`config.mk`:
```
export PLATFORM = ihp-sg13g2
export DESIGN_NAME = uart_tx_fifo
export DESIGN_NICKNAME = d
export VERILOG_FILES = /design/src/rtl/uart_tx_fifo.sv
export SDC_FILE = /design/constraint.sdc
export NUM_CORES = 1
export LEC_CHECK = 0
export BUFFER_PORTS_ARGS = -buffer_cell sg13g2_buf_2
export CORE_ASPECT_RATIO = 1.75
export CORE_MARGIN = 25
export CORE_UTILIZATION = 52
export DETAILED_ROUTE_END_ITERATION = 12
export PLACE_DENSITY = 0.75
export SLEW_MARGIN = 20
export SYNTH_ARGS = -nofsm -noshare
export SYNTH_HDL_FRONTEND = slang
export SYNTH_SLANG_ARGS = --single-unit
```
`constraint.sdc`:
```
create_clock -name CLK -period 3.1 [get_ports CLK]
set_input_delay 0.62 -clock CLK [delete_from_list [all_inputs] [get_ports CLK]]
set_output_delay 0.62 -clock CLK [all_outputs]
set_load 0.02 [all_outputs]
```
`src/rtl/uart_tx_fifo.sv`:
```
// Transmit byte queue feeding the osdvu uart: the core pushes bytes and a small
// drain FSM hands them one at a time to the UART transmit/is_transmitting handshake.
module uart_tx_fifo #(
    parameter int ADDR_WIDTH = 4
) (
    input  logic                  CLK,
    input  logic                  reset,
    input  logic [7:0]            wr_data,
    input  logic                  wr_en,
    output logic                  full,
    output logic                  empty,
    output logic [ADDR_WIDTH:0]   count,
    output logic                  overflow,
    output logic [7:0]            tx_byte,
    output logic                  transmit,
    input  logic                  is_transmitting
);

    localparam int DEPTH = 1 << ADDR_WIDTH;
    localparam logic [ADDR_WIDTH:0] FULL_COUNT = {1'b1, {ADDR_WIDTH{1'b0}}};

    typedef enum logic [2:0] {
        IDLE,
        READ,
        SEND,
        WAIT_BUSY,
        WAIT_IDLE
    } state_t;

    logic [7:0]            mem [DEPTH];
    logic [7:0]            rd_data_q;

    state_t                state_q,    state_d;
    logic [ADDR_WIDTH-1:0] waddr_q,    waddr_d;
    logic [ADDR_WIDTH-1:0] raddr_q,    raddr_d;
    logic [ADDR_WIDTH:0]   count_q,    count_d;
    logic [7:0]            tx_byte_q,  tx_byte_d;
    logic                  transmit_q, transmit_d;
    logic                  overflow_q, overflow_d;

    logic                  push_ok;
    logic                  pop;

    assign full     = (count_q == FULL_COUNT);
    assign empty    = (count_q == '0);
    assign count    = count_q;
    assign overflow = overflow_q;
    assign tx_byte  = tx_byte_q;
    assign transmit = transmit_q;

    assign push_ok = wr_en & ~full;
    assign pop     = (state_q == READ);

    // Plain dual-port RAM with registered read so it maps onto a single BRAM.
    always_ff @(posedge CLK) begin
        if (push_ok) begin
            mem[waddr_q] <= wr_data;
        end
        rd_data_q <= mem[raddr_q];
    end

    // The byte hand-off is loaded on the READ->SEND edge, so transmit is a
    // registered pulse that is high exactly while the state is SEND.
    always_comb begin
        state_d    = state_q;
        waddr_d    = waddr_q;
        raddr_d    = raddr_q;
        tx_byte_d  = tx_byte_q;
        transmit_d = 1'b0;
        overflow_d = wr_en & full;

        if (push_ok) begin
            waddr_d = waddr_q + 1'b1;
        end

        case (state_q)
            IDLE: begin
                if (!empty && !is_transmitting) begin
                    state_d = READ;
                end
            end
            READ: begin
                state_d    = SEND;
                tx_byte_d  = rd_data_q;
                transmit_d = 1'b1;
                raddr_d    = raddr_q + 1'b1;
            end
            SEND: begin
                state_d = WAIT_BUSY;
            end
            WAIT_BUSY: begin
                if (is_transmitting) begin
                    state_d = WAIT_IDLE;
                end
            end
            WAIT_IDLE: begin
                if (!is_transmitting) begin
                    state_d = IDLE;
                end
            end
            default: begin
                state_d = IDLE;
            end
        endcase

        case ({push_ok, pop})
            2'b10:   count_d = count_q + 1'b1;
            2'b01:   count_d = count_q - 1'b1;
            default: count_d = count_q;
        endcase
    end

    always_ff @(posedge CLK) begin
        if (!reset) begin
            state_q    <= IDLE;
            waddr_q    <= '0;
            raddr_q    <= '0;
            count_q    <= '0;
            tx_byte_q  <= '0;
            transmit_q <= 1'b0;
            overflow_q <= 1'b0;
        end else begin
            state_q    <= state_d;
            waddr_q    <= waddr_d;
            raddr_q    <= raddr_d;
            count_q    <= count_d;
            tx_byte_q  <= tx_byte_d;
            transmit_q <= transmit_d;
            overflow_q <= overflow_d;
        end
    end

endmodule

```
# Yosys cells after proc, flatten, opt, wreduce, memory -nomap -nowiden
# Memories as Yosys holds them, arrays and structs flattened. A register that Yosys moved wholly into a read port is not among the register bits.
# Index checks and enable logic that the tools add are counted.
# totals
regBits,26
latch_bits,0
ram_bits,128
romBits,0
inputBits,12
wordCells,40
memories,1
# mem_list
memory,words,word_bits,read_ports,rd_clocked_by_memory_dff,write_ports,line,rtl
mem,16,8,1,1,1,30,logic [7:0] mem [DEPTH];
# classes
n_addsub,4
n_mul,0
n_div,0
n_lt_le_gt_ge,0
eq_ne,10
shift,0
mux,8
bitwise_logic,3
n_reduce_logical,7
# ops
operator,count
one-hot mux 3 bit (5 select lines),1
one-hot mux 5 bit (2 select lines),1
two-way mux 3 bit,3
adder 4 x 1 -> 4 bit (second input constant),2
== test 3 x 2 -> 1 bit (second input constant),2
inequality test 2 bit (second input constant),3
adder 5 x 1 -> 5 bit (second input constant),1
== test 5 bit (second input constant),1
zero test 5 bit,1
subtractor 5 x 1 -> 5 bit (second input constant),1
== test 3 x 1 -> 1 bit (second input constant),1
== test 3 bit (second input constant),1
zero test 3 bit,1
two-way mux 1 bit,3
AND reduction 3 bit,1
bitwise AND 1 bit,2
== test 2 x 1 -> 1 bit (second input constant),1
== test 2 bit (second input constant),1
zero test 1 bit,2
nonzero test 2 bit,1
logical AND 1 bit,1
NOT 1 bit,1

# Logic depth before layout (Yosys ltp)
# Gate-level depths: netlist of run 1.
# logic_depth
ltp_word,5
ltp_mapped,7
mapped_depth_nobuf,5

# Worst setup path before layout of run 1
# No wires, ideal clock.
# synth_path
path_type,input port to flip-flop
startpoint,input port wr_en
endpoint,memory mem[7][0]
setup_ps,122
arrival_time_ps,1342
required_ps,2978
setup_slack_ps,1635
path_stages,7
path_buffers,2
cell_sequence,inv_1 > a21oi_2 > buf_8 > nand4_1 > nor2_2 > buf_8 > mux2_1
# synth_between
elab_chain_len,3
# synth_lines
item,line,rtl
start: declaration,9,"input logic wr_en,"
bitwise AND 1 bit,51,assign push_ok = wr_en & ~full;
two-way mux 1 bit,56,if (push_ok) begin
two-way mux 1 bit (not written as such),57,mem[waddr_q] <= wr_data;
end: declaration,30,
# No other way between the ends.

# Final worst setup path of run 1
# layout_path
startpoint,"register count_q[1], in the netlist count[1]"
endpoint,output port empty
# layout_between
elab_chain_len,1
# layout_lines
item,line,rtl
start: declaration,36,"logic [ADDR_WIDTH:0] count_q, count_d;"
start signal: assignment,126,count_q <= count_d;
zero test 5 bit,45,assign empty = (count_q == '0);
end: declaration,11,"output logic empty,"
# No other way between the ends.

==> impl_results.md, run 1 <==
* DP Area at 14800 sq um
* GRT Util Overall at 0.0649
* Clock period minus worst slack at 1840 ps
* WHS at 280 ps
* Antenna Cells at 0
* Total power at 6.66 mW
* Static leakage at 711 nW
* Max Transition Viols Final at 0
* Core Region at 25900 sq um
* Post-synth top cells: dfrbpq_1 (162), mux2_1 (134), mux4_1 (36), nand2_1 (30), buf_1 (27)
* Core Util, Final at 0.629
* Status: finished, violations left
* Routability Congestion at slightly below 0.5
* DP Worst Slack at between 1000 and 1500 ps
* CTS buffer count at 49
* Top_reg_cell synth: dfrbpq_1
* Die ar. at 45900 sq um
* Drt pass-1 iters at 4
* Clock slew at reported path FFs at 30 ps
* TNS Setup at 0 ps
* Fin worst setup slack at 1260 ps
* H-tree levels at 5
* CP required at 2480 ps
* Clock sink count at 162
* Post-layout instance area at approximately 16000 sq um
* Measured slew at the worst slew-check pin at 747 ps
* Post-synthesis sequential area ratio at 0.577
* Pint at ~5.4 mW
* Largest net degree at the start of global routing at 17
* Final Hold Viols at 0
* Max-slew headroom at the worst pin at 0.702
* Failing checks: fanout limit
* Wire per inst at 28.7 um
* Placed insts at 700
* Sw power at around 1.2 mW
* CP max-delay cell: nor4_2
* Clock share of power at 0.332
* Syn avg cell area at about 26 sq um
* Root buf cell: buf_8
* Syn-to-layout area delta at 18.4%
* Final period util at 0.593
* Share of post-route cells with drive strength above 1 at 0.121
* Leading post-synthesis cells by cell area: dfrbpq_1 (58%), mux2_1 (18%), mux4_1 (10%), buf_8 (2.4%), nand2_1 (1.6%)
* Starting density of the core at 0.531
* Worst path max stage delay at 310 ps
* Hold buffers post-CTS at 0
* Port bufs at 28
* Cell area after synthesis at 13800 sq um
* Final cell count without fillers at ~750
* Filler Cells Inserted at 1199
* ANT nets after route at 0
* Overflow after GRT at 0
* CTS tree: built
* DR vias/cell at 5.92
* Synthesized flop and latch total at approximately 160
* Count of cell types in the netlist at 35
* Final setup violation count at 0
* CP Max Fanout at 6
* Count leader, synth: dfrbpq_1
* CP bufs+invs at 1
* Comb pwr share at 0.150
* Tap Count at 0
* Setup crit end kind: output pin
* Maximum vdd drop at 9.56 mV
* Ys Warns at 1
* Final Skew at roughly 11 ps
* First-pass GRT wire length at 34.1 mm
* CP Cell Sequence: nor4_2 -> and2_1 -> buf_2
* Detailed Route Iter0 Violations at 278
* Die height at 265 um
* Hold Crit Class: flip-flop to flip-flop
* Fmax at 544 MHz
* Pwr/cell area at between 400 and 500 nW/um^2
* # IOs at 29
* Final HPWL DP at 16.3 mm
* Post-CTS resize count at 0
* Number of global-route vias before repair at 4820
* Bufs on Longest Clock Path at 3
* Die width at 173 um
* Final routed DRC violation total at 0
* Max-fanout violation count at 1
* Worst setup path class: flip-flop to output pin
* Post-synth top area cell: dfrbpq_1
* RSZ-0062 raised after global routing: no
* CP arrival at around 1200 ps
* Max Cap Viol at 0
* Setup bufs post-CTS at 0
* # rows at 56
* Switching Share at 0.183
* Initial antenna violation count at 0
* Wirelength, routed at around 22 mm
* Critical path's top delay family: simple AND/OR/NAND/NOR gates
* Cell count after synthesis at 528
* Critical Path Source Type: flip-flop
* Seq pwr share at 0.518
* Final net count at 763
* Detailed-route via count at approximately 4400
* Skew-Pair Late Insertion Delay at ~370 ps
* Synth top area share at 0.577
[routing by layer]
layer,wire (um),track usage
Metal5,6,0
Metal2,12900,0.183
Metal3,8230,0.0877
Metal4,430,0.00117
[worst reg2reg max path: cells and delay by family (launching register included)]
kind	cells	stage delay, ps
muxes	2	550
DFF	1	290
buffers and inverters	2	730
[layout make-up]
class,count,area [sq um],share of cell area
clock buffer,49,1500,0.0923
timing repair buffer,65,524,0.0322
inverter,8,43.5,0.00267
sequential,162,7940,0.487
multi-input combinational,303,5090,0.313
tie,162,1180,0.0722
clock inverter,2,10.9,0.000668
[cell usage in the layout, fill, tap and decap left out, types with 5 or more instances in the layout]
cell,n
and2_1,10
nor2b_1,8
inv_1,10
nand2_1,30
mux2_1,134
buf_1,36
buf_2,29
o21ai_1,7
buf_8,33
nand3_1,8
xnor2_1,6
tiehi,162
mux4_1,36
nand2_2,5
a21oi_1,16
nor2_1,9
buf_16,16
dfrbpq_1,162
[registers in the layout (all words and copies together), names as in the netlist]
| name | count |
|---|---|
| waddr_q | 4 |
| tx_byte | 8 |
| count | 5 |
| rd_data_q | 8 |
| state_q | 3 |
| raddr_q | 4 |
| overflow | 1 |
| mem | 128 |
| transmit | 1 |
[kinds of logic after synthesis]
kind of cell / Yosys count / synth area share
other cells: 1 / 0.000527
xor+xnor: 10 / 0.0105
buf+inv: 62 / 0.0527
simple gates: 93 / 0.0618
compound gates: 30 / 0.0213
mux: 170 / 0.276
flops: 162 / 0.577
[path summary, 6_finish.rpt]
check | startpoint | to | slack, ps | depth (start not counted)
worst max-delay path | count[1] | empty | 1260 | 3
worst min-delay path | rd_data_q[0] | tx_byte[0] | 280 | 2
worst max register to register | raddr_q[0] | rd_data_q[1] | 1410 | 4
worst min register to register | rd_data_q[0] | tx_byte[0] | 280 | 2
[power by group through the flow]
stage / combinational [mW] / clock (mW) / sequential (mW)
2_1_floorplan: 0.818 / 0 / 3.45
3_3_place_gp: 0.976 / 0 / 3.46
3_5_place_dp: 1.00 / 0 / 3.48
4_1_cts: 1.01 / 2.23 / 3.46
5_1_grt: 1.08 / 2.32 / 3.48
6_report: 0.998 / 2.21 / 3.45
No activity file was read; power rests on OpenSTA's default activity.
==> inputs of run 2 (changes only) <==
Clock period 3.1 ns to 1.7 ns, I/O delays scaled along.
==> impl_results.md, run 2 (synthesized netlist as in run 1, its figures left out) <==
* Status: finished, violations left
* Failing checks: fanout limit
* R2R Setup Slk at 140 ps
* Initial antenna violation count at 0
* Fmax at 641 MHz
* Wirelength, routed at 22.3 mm
* Final period util at 0.917
* Detailed-route via count at 4588
* Pwr/cell area at 742 nW/um^2
* Syn-to-layout area delta at 19.1%
* R2R Path Start: count[1]
* Routability Congestion at 0.484
* Reg2Reg Depth at 6
* Critical Path Source Type: flip-flop
* TNS Setup at 0 ps
* Final Skew at between 7 and 8 ps
* Max reg flops at roughly 130
* Die ar. at 45900 sq um
* Final cell count without fillers at 762
* Static leakage at 707 nW
* Overflow after GRT at 0
* DP Area at 14900 sq um
* GRT Util Overall at 0.0665
* Die width at approximately 170 um
* CP required at 1940 ps
* Root buf cell: buf_8
* HP Start: is_transmitting
* Core Util, Final at 0.633
* Share of post-route cells with drive strength above 1 at 0.130
* Final setup violation count at 0
* Setup crit end kind: flip-flop
* First-pass GRT wire length at roughly 35 mm
* Final net count at a little under 800
* Clock period minus worst slack at around 1600 ps
* Detailed Route Iter0 Violations at 270
* Antenna Cells at 0
* Starting density of the core at 0.531
* CP arrival at ~1800 ps
* Bufs on Longest Clock Path at 3
* Number of global-route vias before repair at between 4000 and 5000
* Max-fanout violation count at 1
* Largest net degree at the start of global routing at 17
* Core Region at about 26000 sq um
* Max-slew headroom at the worst pin at 0.813
* CTS buffer count at 49
* Biggest register: mem
* Drt pass-1 iters at 4
* Clock slew at reported path FFs at 30 ps
* DR vias/cell at 6.02
* Final Hold Viols at 0
* Most frequent cells in the layout: dfrbpq_1 (162), tiehi (162), mux2_1 (134), buf_1 (39), mux4_1 (36)
* Fin worst setup slack at 141 ps
* Skew-Pair Late Insertion Delay at about 370 ps
* Die height at about 270 um
* Clock sink count at 162
* Hold path endpoint: state_q[1]
* Setup bufs post-CTS at 0
* Hold depth at 2
* Final routed DRC violation total at 0
* Placed insts at 711
* Hold Crit Class: input port to flip-flop
* CTS tree: built
* Post-layout instance area at 16400 sq um
* Maximum vdd drop at approximately 14 mV
* Post-CTS resize count at 0
* RSZ-0062 raised after global routing: no
* Measured slew at the worst slew-check pin at 469 ps
* # IOs at 29
* Filler Cells Inserted at 1200
* ANT nets after route at 0
* Worst setup path class: flip-flop to flip-flop
* DP Worst Slack at 195 ps
* Final HPWL DP at 16.7 mm
* # rows at 56
* Max Cap Viol at 0
* Max Transition Viols Final at 0
* H-tree levels at 5
* Hold buffers post-CTS at 0
* Port bufs at 28
* CP Max Fanout at 8
* Critical R2R Capture: mem[3][0]
* Wire per inst at 29.2 um
* Tap Count at 0
[run 2: worst max path at each step]
stage              from         to  slack, ps  cells past startpoint
5_1_grt        count[1]  mem[3][0]         90                      6
3_3_place_gp      wr_en  mem[6][3]        250                      6
2_1_floorplan  count[1]  mem[3][0]        490                      7
3_5_place_dp      wr_en  mem[6][7]        200                      6
6_report       count[1]  mem[3][0]        140                      6
4_1_cts        count[1]      empty        150                      3
[run 2: area by class of cell]
type                            instances  area, sq um  share of cell area
Clock buffer                           49         1500              0.0918
Clock inverter                          2         10.9            0.000664
Inverter                                8         43.5             0.00266
Multi-Input combinational cell        303         5090               0.311
Sequential cell                       162         7940               0.484
Tie cell                              162         1180              0.0717
Timing Repair Buffer                   76          630              0.0384
[run 2: per-layer routing]
metal   wire length (um)  vias to the layer above  track usage
Metal1                 -                     2367            -
Metal5                25                        -            0
Metal2             13600                     2150        0.188
Metal3              8250                       68       0.0891
Metal4               397                        3      0.00137
[run 2: stage by stage]
step	hold slack (ps)	total power [mW]
4_1_cts	115	12.2
5_1_grt	119	12.5
6_report	138	12.2
3_3_place_gp	266	8.12
3_5_place_dp	274	8.18
2_1_floorplan	260	7.77
[run 2: worst max-delay path, stage by stage, from the launching register on]
cell and delay (ps):
dfrbpq_1 230, nor4_2 310, a21o_1 280, nor3_2 90, nand2_1 50, buf_1 250, mux2_1 230
[run 2: power breakdown]
part | switching (mW) | internal, mW | total, mW
Sequential | 0.246 | 6.05 | 6.30
Combinational | 0.750 | 1.10 | 1.85
Clock | 1.22 | 2.79 | 4.01
Total | 2.22 | 9.94 | 12.2
==> inputs of run 3 (changes only) <==
Settings changed: ABC_AREA from default to 1.
==> impl_results.md, run 3 <==
* Tap Count at 0
* Post-synth top area cell: dfrbpq_1
* Fmax at 667 MHz
* Maximum vdd drop at 22.6 mV
* Post-layout instance area at roughly 17000 sq um
* Most frequent cells in the layout: dfrbpq_1 (162), tiehi (162), o21ai_1 (156), nand2_1 (153), buf_1 (86)
* DR vias/cell at 5.93
* CP Max Fanout at 8
* R2R Path Start: count[0]
* Count of cell types in the netlist at 29
* Wirelength, routed at 27.8 mm
* Bufs on Longest Clock Path at 3
* Wire per inst at 25.4 um
* Final Skew at 9.33 ps
* Die height at 264 um
* Failing checks: fanout limit
* Critical Path Source Type: flip-flop
* Final setup violation count at 0
* Post-synthesis sequential area ratio at 0.581
* Core Region at 25800 sq um
* Max-fanout violation count at 1
* DP Area at 15200 sq um
* Final period util at 0.882
* Detailed Route Iter0 Violations at 372
* Detailed-route via count at roughly 6500
* Post-CTS resize count at 0
* Initial antenna violation count at 0
* Max Cap Viol at 0
* Max reg flops at 128
* Final net count at 1107
* Ys Warns at 1
* Final routed DRC violation total at 0
* Final HPWL DP at 21.3 mm
* Hold Crit Class: input port to flip-flop
* Clock sink count at 162
* Synthesized flop and latch total at 162
* Syn-to-layout area delta at 22.3%
* H-tree levels at 5
* WHS at 153 ps
* Drt pass-1 iters at 4
* Critical path origin: count[0]
* Synth top area share at 0.581
* Largest net degree at the start of global routing at 17
* Top_reg_cell synth: dfrbpq_1
* Cell area after synthesis at 13700 sq um
* TNS Setup at 0 ps
* Die ar. at approximately 46000 sq um
* # rows at 56
* Share of post-route cells with drive strength above 1 at 0.102
* Max Transition Viols Final at 0
* Cell count after synthesis at 817
* Starting density of the core at 0.530
* Max-slew headroom at the worst pin at 0.858
* Root buf cell: buf_8
* Static leakage at 668 nW
* Status: finished, violations left
* Final Hold Viols at 0
* Clock period minus worst slack at 1500 ps
* First-pass GRT wire length at 42.3 mm
* Skew-Pair Late Insertion Delay at 370 ps
* CTS tree: built
* Count leader, synth: dfrbpq_1
* Total power at 12.3 mW
* Leading post-synthesis cells by cell area: dfrbpq_1 (58%), o21ai_1 (10%), nand2_1 (8.1%), nand3_1 (3.8%), nand2b_1 (3.1%)
* Worst setup path class: flip-flop to flip-flop
* Pwr/cell area at 737 nW/um^2
* Biggest register: mem
* GRT Util Overall at 0.0837
* RSZ-0062 raised after global routing: no
* CP required at about 1900 ps
* Setup crit end kind: flip-flop
* Hold buffers post-CTS at 0
* Setup bufs post-CTS at 0
* Routability Congestion at approximately 0.48
* Syn avg cell area at 16.7 sq um
* ANT nets after route at 0
* Port bufs at 28
* # IOs at 29
* CP arrival at 1730 ps
* HP Start: wr_en
* Number of global-route vias before repair at between 6000 and 7000
* CTS buffer count at 49
* Antenna Cells at 0
* Clock slew at reported path FFs at 30 ps
* Overflow after GRT at 0
* Measured slew at the worst slew-check pin at roughly 360 ps
* Die width at 173 um
* Post-synth top cells: dfrbpq_1 (162), o21ai_1 (156), nand2_1 (153), nand3_1 (57), nand2b_1 (46)
[run 3: routing by layer]
layer / global-route usage / vias to the layer above / wire length [um]
Metal5: 0 / - / 0
Metal4: 0.00400 / 0 / 2140
Metal3: 0.104 / 284 / 9750
Metal2: 0.242 / 2947 / 15900
Metal1: - / 3261 / -
[run 3: worst paths after layout]
| kind | end | slack (ps) | depth (start not counted) |
|---|---|---|---|
| worst max-delay path | mem[1][7] | 200 | 8 |
| worst min-delay path | overflow | 150 | 2 |
| worst max register to register | mem[1][7] | 200 | 8 |
| worst min register to register | tx_byte[3] | 280 | 2 |
[run 3: cell families (layout without fill, tap and decap cells)]
| kind of cell | Yosys count | after routing | synth area share |
|---|---|---|---|
| xor gates and xnor gates | 4 | 4 | 0.00425 |
| and+or+nand+nor | 338 | 338 | 0.205 |
| DFF | 162 | 162 | 0.581 |
| buffers and inverters | 93 | 210 | 0.0580 |
| muxes | 1 | 1 | 0.00133 |
| other | 1 | 162 | 0.000531 |
| AOI/OAI and AO/OA | 218 | 218 | 0.150 |
[run 3: power breakdown]
group,total [mW],switching [mW],internal [mW]
registers,6.45,0.311,6.13
logic,1.83,1.14,0.689
clock network,4.06,1.27,2.79
total,12.3,2.72,9.61
[run 3: through the flow]
stage          instances  setup WS (ps)  utilization
2_1_floorplan        978            483            -
3_3_place_gp        1044            267        0.589
3_5_place_dp        1044            245        0.589
4_1_cts             1095            220        0.648
5_1_grt             1095           53.6        0.648
6_report            1095            200        0.648
[run 3: worst max-delay path: stages (launching register included)]
cell,delay (ps)
dfrbpq_1,270
nor2_2,80
nand3_1,70
nand2_2,150
buf_1,140
nor3_2,190
nand2_2,150
buf_1,180
o21ai_1,120
[run 3: layout make-up]
cell class              count  area [sq um]
fillers                  1282          9080
flip-flops and latches    162          7940
multi-input cells         561          4930
clock buffers              49          1500
tie cells                 162          1180
repair buffers            118           940
inverters                  41           223
clock inverters             2          10.9
